==> src/rtl/debounce_pkg.sv <==
// Shared types and defaults for the debounce input stage.
// Optional feature macro: DEBOUNCE_EDGE_EN (rise_o/fall_o strobes).
package debounce_pkg;

  localparam int unsigned DEBOUNCE_STABLE_CYCLES_DEF = 4;

  typedef enum logic {
    ST_STABLE  = 1'b0,
    ST_PENDING = 1'b1
  } state_e;

endpackage

==> src/rtl/sync_2ff.sv <==
// Two-flop synchronizer for one asynchronous level.
// Reusable by any input stage in the clk domain.
module sync_2ff (
  input  logic clk,
  input  logic rst,
  input  logic d,
  output logic q
);

  logic s1_q, s1_d;
  logic s2_q, s2_d;

  // shift the raw level through two stages
  always_comb begin
    s1_d = d;
    s2_d = s1_q;
  end

  // synchronizer registers, cleared by reset
  always_ff @(posedge clk) begin
    if (rst) begin
      s1_q <= 1'b0;
      s2_q <= 1'b0;
    end else begin
      s1_q <= s1_d;
      s2_q <= s2_d;
    end
  end

  assign q = s2_q;

endmodule

==> src/rtl/debounce.sv <==
// Debounce stage: sync, then accept a level after STABLE_CYCLES mismatches.
// Optional feature macro: DEBOUNCE_EDGE_EN (rise_o/fall_o strobes).
module debounce
  import debounce_pkg::*;
#(
  parameter int unsigned STABLE_CYCLES = DEBOUNCE_STABLE_CYCLES_DEF,
  parameter int unsigned CNT_W = $clog2(STABLE_CYCLES + 1)
) (
  input  logic clk,
  input  logic rst,
  input  logic in,
  output logic out,
  output logic rise_o,
  output logic fall_o
);

  localparam logic [CNT_W-1:0] CNT_LAST = CNT_W'(STABLE_CYCLES - 1);

  logic             in_s;
  state_e           state;
  logic             acc;
  logic             out_q, out_d;
  logic [CNT_W-1:0] cnt_q, cnt_d;

  sync_2ff u_sync (
    .clk (clk),
    .rst (rst),
    .d   (in),
    .q   (in_s)
  );

  // state is implied by whether the synced level disagrees with out
  always_comb begin
    state = (in_s != out_q) ? ST_PENDING : ST_STABLE;
  end

  // count consecutive mismatches; accept on the last one
  always_comb begin
    cnt_d = '0;
    out_d = out_q;
    acc   = 1'b0;
    unique case (state)
      ST_STABLE: begin
        cnt_d = '0;
      end
      ST_PENDING: begin
        if (cnt_q == CNT_LAST) begin
          out_d = in_s;
          acc   = 1'b1;
          cnt_d = '0;
        end else begin
          cnt_d = cnt_q + CNT_W'(1);
        end
      end
    endcase
  end

  // debounced level and mismatch counter
  always_ff @(posedge clk) begin
    if (rst) begin
      out_q <= 1'b0;
      cnt_q <= '0;
    end else begin
      out_q <= out_d;
      cnt_q <= cnt_d;
    end
  end

  assign out = out_q;

`ifdef DEBOUNCE_EDGE_EN
  logic rise_q, rise_d;
  logic fall_q, fall_d;

  // strobes fire with the accepted change
  always_comb begin
    rise_d = acc & in_s;
    fall_d = acc & ~in_s;
  end

  // strobe registers align with out
  always_ff @(posedge clk) begin
    if (rst) begin
      rise_q <= 1'b0;
      fall_q <= 1'b0;
    end else begin
      rise_q <= rise_d;
      fall_q <= fall_d;
    end
  end

  assign rise_o = rise_q;
  assign fall_o = fall_q;
`else
  assign rise_o = 1'b0;
  assign fall_o = 1'b0;
`endif

endmodule

==> config.mk <==
export PLATFORM = asap7
export DESIGN_NAME = debounce
export DESIGN_NICKNAME = d
export VERILOG_FILES = /design/src/rtl/debounce_pkg.sv /design/src/rtl/sync_2ff.sv /design/src/rtl/debounce.sv
export SDC_FILE = /design/constraint.sdc
export NUM_CORES = 1
export LEC_CHECK = 0
export BUFFER_PORTS_ARGS = -buffer_cell BUFx2_ASAP7_75t_R
export CAP_MARGIN = 20
export CORE_AREA = 1.2 1.2 5.3 5.5
export CORNER = BC
export DETAILED_ROUTE_END_ITERATION = 12
export DIE_AREA = 0 0 6.5 6.7
export HOLD_SLACK_MARGIN = 6.0
export PLACE_DENSITY = 0.37
export SYNTH_ARGS = -nofsm -noshare
export SYNTH_HDL_FRONTEND = slang
export SYNTH_HIERARCHICAL = 1
export SYNTH_MINIMUM_KEEP_SIZE = 0
export SYNTH_SLANG_ARGS = --single-unit
==> constraint.sdc <==
# times in ps, capacitances in fF
create_clock -name clk -period 150 [get_ports clk]
set_input_delay 7.5 -clock clk [delete_from_list [all_inputs] [get_ports clk]]
set_output_delay 7.5 -clock clk [all_outputs]
set_load 2 [all_outputs]
==> results of run 1 <==
what timing repair did:
action | 4_1_cts | 5_1_grt
hold buffers | 4 | 0
gates resized for setup | 0 | 0
endpoints found under the hold margin | 4 | 0
cell families (layout without fill, tap and decap cells):
family	count (synthesis)	count (layout)	share of synthesized area
XOR/XNOR	2	2	0.09623
other	1	2	0.01255
flip-flops	6	6	0.5021
AND/OR/NAND/NOR	8	8	0.2218
buffers and inverters	7	15	0.1088
AO/OA/AOI/OAI	2	2	0.05858
routing by layer:
layer  GRT usage  part of all wire  up-vias
M1             -                 -       92
M2       0.02389              0.42      104
M3       0.02058              0.33       11
M4       0.01843              0.12        7
M5       0.02263              0.12        0
M6             0                 0        0
M7             0                 0        -
cells in the mapped netlist:
cell,count
DFFHQNx1,6
INVx1,4
AND3x1,3
BUFx2,2
NOR2x1,2
AND2x2,1
AND2x4,1
AO21x1,1
INVx2,1
OA211x2,1
OR4x1,1
TIELOx1,1
XNOR2x1,1
XOR2x2,1
power by group:
group / leakage (nW) / switching [mW] / internal, mW
clock network: 0.130 / 0.0211 / 0.0265
logic: 1.42 / 0.00423 / 0.00510
registers: 0.981 / 0.000817 / 0.0618
total: 2.53 / 0.0262 / 0.0935
stage by stage:
stage | hold WS [ps] | setup slack [ps]
5_1_grt | 9.503 | 36.35
2_1_floorplan | 2.706 | 37.98
4_1_cts | 9.715 | 38.14
3_3_place_gp | 18.54 | 34.70
6_report | 9.823 | 38.81
3_5_place_dp | 18.74 | 34.78
critical path: stages, from the launching register on:
cell and delay [ps]:
DFFHQNx1 33, INVx1 12, XNOR2x1 20, AND2x2 17, OA211x2 19
worst paths after layout:
check,start,endpoint,slack (ps)
worst max-delay path,u_sync/q,cnt_q[2],39
worst min-delay path,rst,u_sync/s1_q,10
worst max register to register,u_sync/q,cnt_q[2],39
worst min register to register,u_sync/s1_q,u_sync/q,33
sequential cells by signal, summed over array words and instances (netlist names):
name         cells
u_sync/s1_q      1
cnt_q            3
out              1
u_sync/q         1
final cells by class:
| type | instances | area share |
|---|---|---|
| Sequential cell | 6 | 0.3509 |
| Clock buffer | 3 | 0.04386 |
| Multi-Input combinational cell | 12 | 0.2632 |
| Timing Repair Buffer | 7 | 0.1023 |
| Tap cell | 30 | 0.1754 |
| Tie cell | 2 | 0.01754 |
| Inverter | 5 | 0.04678 |
==> reports/results.tsv, run 1 <==
stage	metric	value	unit
layout	layout_common_cells	BUFx2 (10), DFFHQNx1 (6), INVx1 (4), AND3x1 (3)	
routing	wire_per_inst	0.6615	um
die	coreArea	16.40	um^2
die	ioPinCount	6	
sta	fin_setup_tns	0	ps
job	drv_cap	0	
global_routing	grt_max_degree	6	
routing	m3_length	14	um
placed_design	dp_hpwl	34.30	um
clock_tree	cts_root_buf	BUFx2	
clock_tree	cts_setup_buffers	0	
critical_path	cp.required	167	ps
routing	antenna_left	0	
clock_tree	h-tree-depth	1	
sta	rsz0062_at_grt	false	
global_routing	grt_pass1_wl	76	um
clock_tree	cts_sinks	6	
placed_design	placed_area	4.476	um^2
sta	hold_violations	0	
sta	layout_min_cycle_time	111.2	ps
synth	synthTopCellsByArea	DFFHQNx1 (50%), AND3x1 (7.5%), INVx1 (5.0%), NOR2x1 (5.0%), XNOR2x1 (5.0%)	
layout	layout_commonest_cell	BUFx2	
sta	finalMaxSlewViolations	0	
layout	stdcell_area	4.986	um^2
layout	nFillCells	85	
synth	postSynthCellCount	26	
power_and_ir_drop	p_leak	2.535	nW
power_and_ir_drop	power.density	24000	nW/um^2
status	outcome	completed	
routing	dr.pass1.iters	1	
sta	setup_viol	0	
synth	synth.avg_cell_area	0.1340	um^2
layout	nets	40	
sta	tightest_slew	36.10	ps
synth	synth_top_area_cell	DFFHQNx1	
routing	wl	43	um
layout	postLayoutCoreUtil	0.3040	
synth	synth.ff_latch_count	6	
critical_path	critical_path_class	flop to flop	
critical_path	critPathLaunchType	flop	
placed_design	port_buffers	3	
global_routing	grt.total_usage	0.01640	
clock_tree	tritoncts	done	
critical_path	end_kind	flop	
sta	max-slew-margin-rel	0.8872	
routing	wl_m2	18	um
critical_path	critPathArrivalTime	128	ps
sta	skew	0.9688	ps
placed_design	gp_congestion	0.4483	
synth	synth_top_area_share	0.5021	
routing	viasPerCell	3.292	
die	die_area	43.55	um^2
routing	m4_length	5	um
routing	dr.first_iter.drc_count	0	
die	die_y	6.700	um
sta	timing.final.crit_share	0.7413	
global_routing	grt_overflow	0	
synth	synth_cell_types	14	
layout	seq_area	1.750	um^2
routing	num_vias	214	
placed_design	numPlacedInstances	58	
clock_tree	cts_buffers	3	
synth	synth-seq-area-share	0.5021	
synth	syn_area	3.485	um^2
layout	multiInputGateArea	1.312	um^2
routing	drcViolationCount	0	
power_and_ir_drop	vdd_drop_max	3.048	mV
synth	synth_warnings	33	
layout	antenna_cells_inserted	0	
die	start_util	0.2125	
layout	final_cells	65	
die	die_w	6.500	um
global_routing	first_global_vias	210	
power_and_ir_drop	power.total	119.7	uW
min_path	hp-class	input pin to flop	
sta	fmax	8994	MHz
die	rows	15	
clock_tree	clk_pin_slew	9	ps
critical_path	cp_max_fo	3	
layout	area_growth	43.08	%
min_path	whs_path_depth	4	
critical_path	worst_r2r_path_depth	4	
layout	drive_gt1_frac	0.4286	
clock_tree	cts_buffer_depth	2	
clock_tree	insertion_delay	26	ps
No activity file was read; power rests on OpenSTA's default activity.
==> run 2: changes to the inputs <==
Clock period 150 ps to 109 ps, I/O delays scaled along.
==> run 2 against run 1 <==
Against the previous run: sequential cell count stayed put; worst setup slack worse by 36 ps; non-clock buffer count is 1 higher; register-to-register slack worse by 36 ps; count of clock-buffer cells in the layout stayed put; final cell count is 1.5% higher; first-iteration DRC count stayed put; design area is 2.0% higher; clock power is 39% higher; critical endpoint unchanged.
==> reports/results.tsv, run 2 (synthesis gave the netlist of run 1 again) <==
stage	metric	value	unit
clock_tree	h-tree-depth	1	
routing	viasPerCell	3.303	
die	rows	15	
critical_path	crit_family	flip-flops	
critical_path	r2r-start	u_sync/q	
routing	wl	44	um
placed_design	dp_hpwl	36.80	um
layout	layout_common_cells	BUFx2 (10), DFFHQNx1 (6), INVx1 (3), AND3x1 (3)	
routing	dr.pass1.iters	1	
critical_path	cp.required	132	ps
critical_path	critPathArrivalTime	130	ps
layout	regMostFlops	cnt_q	
layout	drive_gt1_frac	0.4722	
sta	rsz0062_at_grt	true	
critical_path	crit_buf_inv	1	
job	drv_cap	0	
sta	fin_setup_tns	0	ps
placed_design	port_buffers	3	
sta	skew	0.9258	ps
sta	fmax	9373	MHz
routing	num_vias	218	
global_routing	grt_overflow	0	
layout	antenna_cells_inserted	0	
clock_tree	cts_buffers	3	
sta	finalMaxSlewViolations	0	
clock_tree	cts_buffer_depth	2	
critical_path	max_stage_delay	38	ps
layout	stdcell_area	5.088	um^2
power_and_ir_drop	power.total	166.1	uW
min_path	hp-class	input pin to flop	
critical_path	cp_max_fo	2	
routing	wire_per_inst	0.6667	um
sta	setup_viol	0	
clock_tree	tritoncts	done	
die	ioPinCount	6	
sta	max-slew-margin-rel	0.8863	
layout	layout_commonest_cell	BUFx2	
critical_path	critPathSlowestCell	DFFHQNx1	
die	die_y	6.700	um
clock_tree	cts_root_buf	BUFx2	
global_routing	first_global_vias	230	
die	die_area	43.55	um^2
global_routing	grt_pass1_wl	78	um
routing	dr.first_iter.drc_count	0	
sta	timing.final.crit_share	0.9788	
clock_tree	clk_pin_slew	9	ps
clock_tree	cts_setup_buffers	0	
power_and_ir_drop	power.density	32650	nW/um^2
critical_path	end_kind	flop	
sta	layout_min_cycle_time	106.7	ps
critical_path	cp_cell_sequence	INVx2 > XNOR2x1 > AND2x2 > OA211x2	
sta	hold_violations	0	
critical_path	critical_path_class	flop to flop	
layout	largest_reg_flops	3	
placed_design	gp_congestion	0.4483	
placed_design	placed_area	4.564	um^2
die	die_w	6.500	um
clock_tree	insertion_delay	26	ps
layout	nets	41	
min_path	hp-start	rst	
power_and_ir_drop	p_leak	2.630	nW
sta	tightest_slew	36.38	ps
die	start_util	0.2125	
critical_path	critPathLaunchType	flop	
clock_tree	cts_sinks	6	
routing	antenna_left	0	
critical_path	cp-startpoint	u_sync/q	
status	outcome	completed	
global_routing	grt_max_degree	6	
layout	area_growth	46.01	%
power_and_ir_drop	vdd_drop_max	3.145	mV
die	coreArea	16.40	um^2
global_routing	grt.total_usage	0.01759	
routing	drcViolationCount	0	
==> run 2: changes by cell type in the layout (fill, tap and decap cells not counted) <==
cell / delta
BUFx3: +1
INVx1: -1
INVx2: +1
==> run 2: metal layers <==
metal	vias up	routed length [um]	track usage
M5	0	5	0.02881
M3	13	15	0.02363
M7	-	0	0
M1	95	-	-
M4	7	6	0.01843
M6	0	0	0
M2	103	16	0.02131
==> run 2: final timing paths <==
kind,end,slack (ps),cells past startpoint
max,cnt_q[2],2,4
min,u_sync/s1_q,8,4
max reg2reg,cnt_q[2],2,4
min reg2reg,u_sync/q,33,1
==> run 2: final cells by class <==
class / count / area [um^2]
Fill cell: 93 / 11.31
Sequential cell: 6 / 1.750
Multi-Input combinational cell: 12 / 1.312
Tap cell: 30 / 0.8748
Timing Repair Buffer: 8 / 0.5978
Inverter: 5 / 0.2479
Clock buffer: 3 / 0.2187
Tie cell: 2 / 0.08748
==> run 2: worst min-delay path: cells and delay by family <==
kind,cells,cell delay (ps)
and+or+nand+nor,1,12
buffers and inverters,3,28
==> run 2: through the flow <==
stage                 util  worst slack [ps]  hold WS (ps)  std cells
finish              0.3102             2.313         7.945         66
global route        0.3102           -0.1331         7.618         66
CTS                 0.3093            0.3023         7.575         66
detailed placement  0.2782            -3.034         17.16         59
global placement    0.2782            -3.445         16.48         59
floorplan                -            -2.221        0.6563         27
==> run 2: what timing repair did <==
action | 4_1_cts | 5_1_grt
setup endpoints to repair | 0 | 3
hold endpoints to repair | 5 | 0
hold buffers | 4 | 0
resized for setup | 0 | 1
==> run 2: where the power goes <==
group	leakage, nW	internal [mW]	switching, mW
registers	0.981	0.0851	0.00127
clock network	0.130	0.0365	0.0296
logic	1.52	0.00772	0.00596
total	2.63	0.129	0.0368
==> run 3: changes to the inputs <==
==> constraint.sdc (replaced) <==
# times in ps, capacitances in fF
create_clock -name clk -period 109 [get_ports clk]
set_input_delay 5.45 -clock clk [delete_from_list [all_inputs] [get_ports clk]]
set_output_delay 5.45 -clock clk [all_outputs]
set_load 5 [all_outputs]
==> run 3 against run 2 <==
Against the previous run: via count did not move; final cell count stayed put; hold slack unchanged; sequential cell count unchanged; sequential power barely moved; worst setup slack unchanged; critical endpoint unchanged; highest routed layer unchanged.
==> reports/results.tsv, run 3 (synthesis gave the netlist of run 1 again) <==
stage	metric	value	unit
routing	wl_m2	16	um
clock_tree	cts_root_buf	BUFx2	
sta	max-slew-margin-rel	0.8863	
critical_path	cp_max_fo	2	
sta	tightest_slew	36.38	ps
routing	dr.first_iter.drc_count	0	
die	coreArea	16.40	um^2
die	start_util	0.2125	
layout	largest_reg_flops	3	
critical_path	timing.rr.end	cnt_q[2]	
routing	wire_per_inst	0.6667	um
layout	final_cells	66	
critical_path	critPathSlowestCell	DFFHQNx1	
clock_tree	cts_buffers	3	
layout	area_growth	46.43	%
routing	m3_length	15	um
critical_path	end_kind	flop	
min_path	hp-class	input pin to flop	
layout	nFillCells	95	
placed_design	numPlacedInstances	59	
clock_tree	cts_sinks	6	
layout	drive_gt1_frac	0.4722	
clock_tree	tritoncts	done	
routing	m4_length	6	um
global_routing	grt_max_degree	6	
critical_path	critical_path_class	flop to flop	
routing	dr.pass1.iters	1	
min_path	worstHoldEndpoint	u_sync/s1_q	
layout	layout_common_cells	BUFx2 (9), DFFHQNx1 (6), INVx1 (3), AND3x1 (3)	
layout	seq_area	1.750	um^2
sta	hold_violations	0	
die	die_y	6.700	um
critical_path	max_stage_delay	38	ps
critical_path	worst_r2r_path_depth	4	
routing	wl	44	um
global_routing	grt_pass1_wl	78	um
min_path	hp-start	rst	
sta	timing.final.crit_share	0.9788	
clock_tree	h-tree-depth	1	
die	rows	15	
layout	antenna_cells_inserted	0	
die	die_area	43.55	um^2
placed_design	place_ws	-3.034	ps
sta	holdWs	7.945	ps
die	ioPinCount	6	
routing	drcViolationCount	0	
sta	fmax	9373	MHz
critical_path	crit_buf_inv	1	
layout	regMostFlops	cnt_q	
sta	finalMaxSlewViolations	0	
clock_tree	cts_setup_buffers	0	
clock_tree	cts_buffer_depth	2	
layout	layout_commonest_cell	BUFx2	
placed_design	dp_hpwl	36.80	um
power_and_ir_drop	power.density	32880	nW/um^2
critical_path	cp_cell_sequence	INVx2 > XNOR2x1 > AND2x2 > OA211x2	
global_routing	first_global_vias	230	
layout	multiInputGateArea	1.312	um^2
clock_tree	insertion_delay	26	ps
sta	layout_min_cycle_time	106.7	ps
placed_design	gp_congestion	0.4483	
routing	num_vias	218	
sta	skew	0.9258	ps
routing	top_layer_used	M5	
critical_path	critPathArrivalTime	130	ps
min_path	whs_path_depth	4	
job	drv_cap	0	
critical_path	cp.required	132	ps
sta	rsz0062_at_grt	true	
critical_path	r2r_slack	2	ps
layout	nets	41	
critical_path	crit_family	flip-flops	
critical_path	critPathLaunchType	flop	
placed_design	port_buffers	3	
sta	setup_viol	0	
global_routing	grt_overflow	0	
critical_path	r2r-start	u_sync/q	
sta	setup_ws	2.313	ps
power_and_ir_drop	power.total	167.8	uW
status	outcome	completed	
die	die_w	6.500	um
power_and_ir_drop	vdd_drop_max	3.147	mV
routing	antenna_left	0	
clock_tree	clk_pin_slew	9	ps
power_and_ir_drop	p_leak	2.665	nW
global_routing	grt.total_usage	0.01759	
routing	viasPerCell	3.303	
==> run 3: cell count changes in the layout (fill, tap and decap cells not counted) <==
cell,delta
BUFx2,-1
BUFx3,+1
==> run 3: timing repair <==
action	CTS	global route
hold endpoints to repair	5	0
resized for setup	0	2
hold buffers	4	0
setup endpoints to repair	0	4
==> run 3: stage by stage <==
step                utilization  instance area (um^2)  TNS [ps]
detailed placement       0.2782                 4.564    -5.710
global route             0.3111                 5.103   -0.1331
finish                   0.3111                 5.103         0
CTS                      0.3093                 5.074         0
floorplan                     -                 3.528    -3.507
global placement         0.2782                 4.564    -7.075
==> run 3: worst max path at each step <==
stage | startpoint | end | slack (ps) | depth (start not counted)
final | u_sync/q | cnt_q[2] | 2 | 4
after CTS | u_sync/q | cnt_q[2] | 0.3 | 4
after global routing | u_sync/q | cnt_q[2] | -0.1 | 4
after global placement | u_sync/q | cnt_q[2] | -3 | 4
after floorplan | u_sync/q | cnt_q[2] | -2 | 4
after detailed placement | u_sync/q | cnt_q[2] | -3 | 4
==> run 3: report_power, final <==
| group | switching [mW] | leakage [nW] | internal [mW] |
|---|---|---|---|
| clock network | 0.0296 | 0.130 | 0.0365 |
| registers | 0.00127 | 0.981 | 0.0851 |
| logic | 0.00760 | 1.55 | 0.00772 |
==> run 3: final cells by class <==
type,count,area share
well taps,30,0.1714
repair buffers,8,0.1200
multi-input cells,12,0.2571
tie cells,2,0.01714
flip-flops and latches,6,0.3429
inverters,5,0.04857
clock buffers,3,0.04286
==> run 3: worst register-to-register path: stages, from the launching register on <==
cell and delay, ps:
DFFHQNx1 38, INVx2 8, XNOR2x1 16, AND2x2 16
OA211x2 24
==> run 3: metal layers <==
| layer | up-vias | GRT usage |
|---|---|---|
| M1 | 95 | - |
| M2 | 103 | 0.02131 |
| M3 | 13 | 0.02363 |
| M4 | 7 | 0.01843 |
| M5 | 0 | 0.02881 |
| M6 | 0 | 0 |
| M7 | - | 0 |
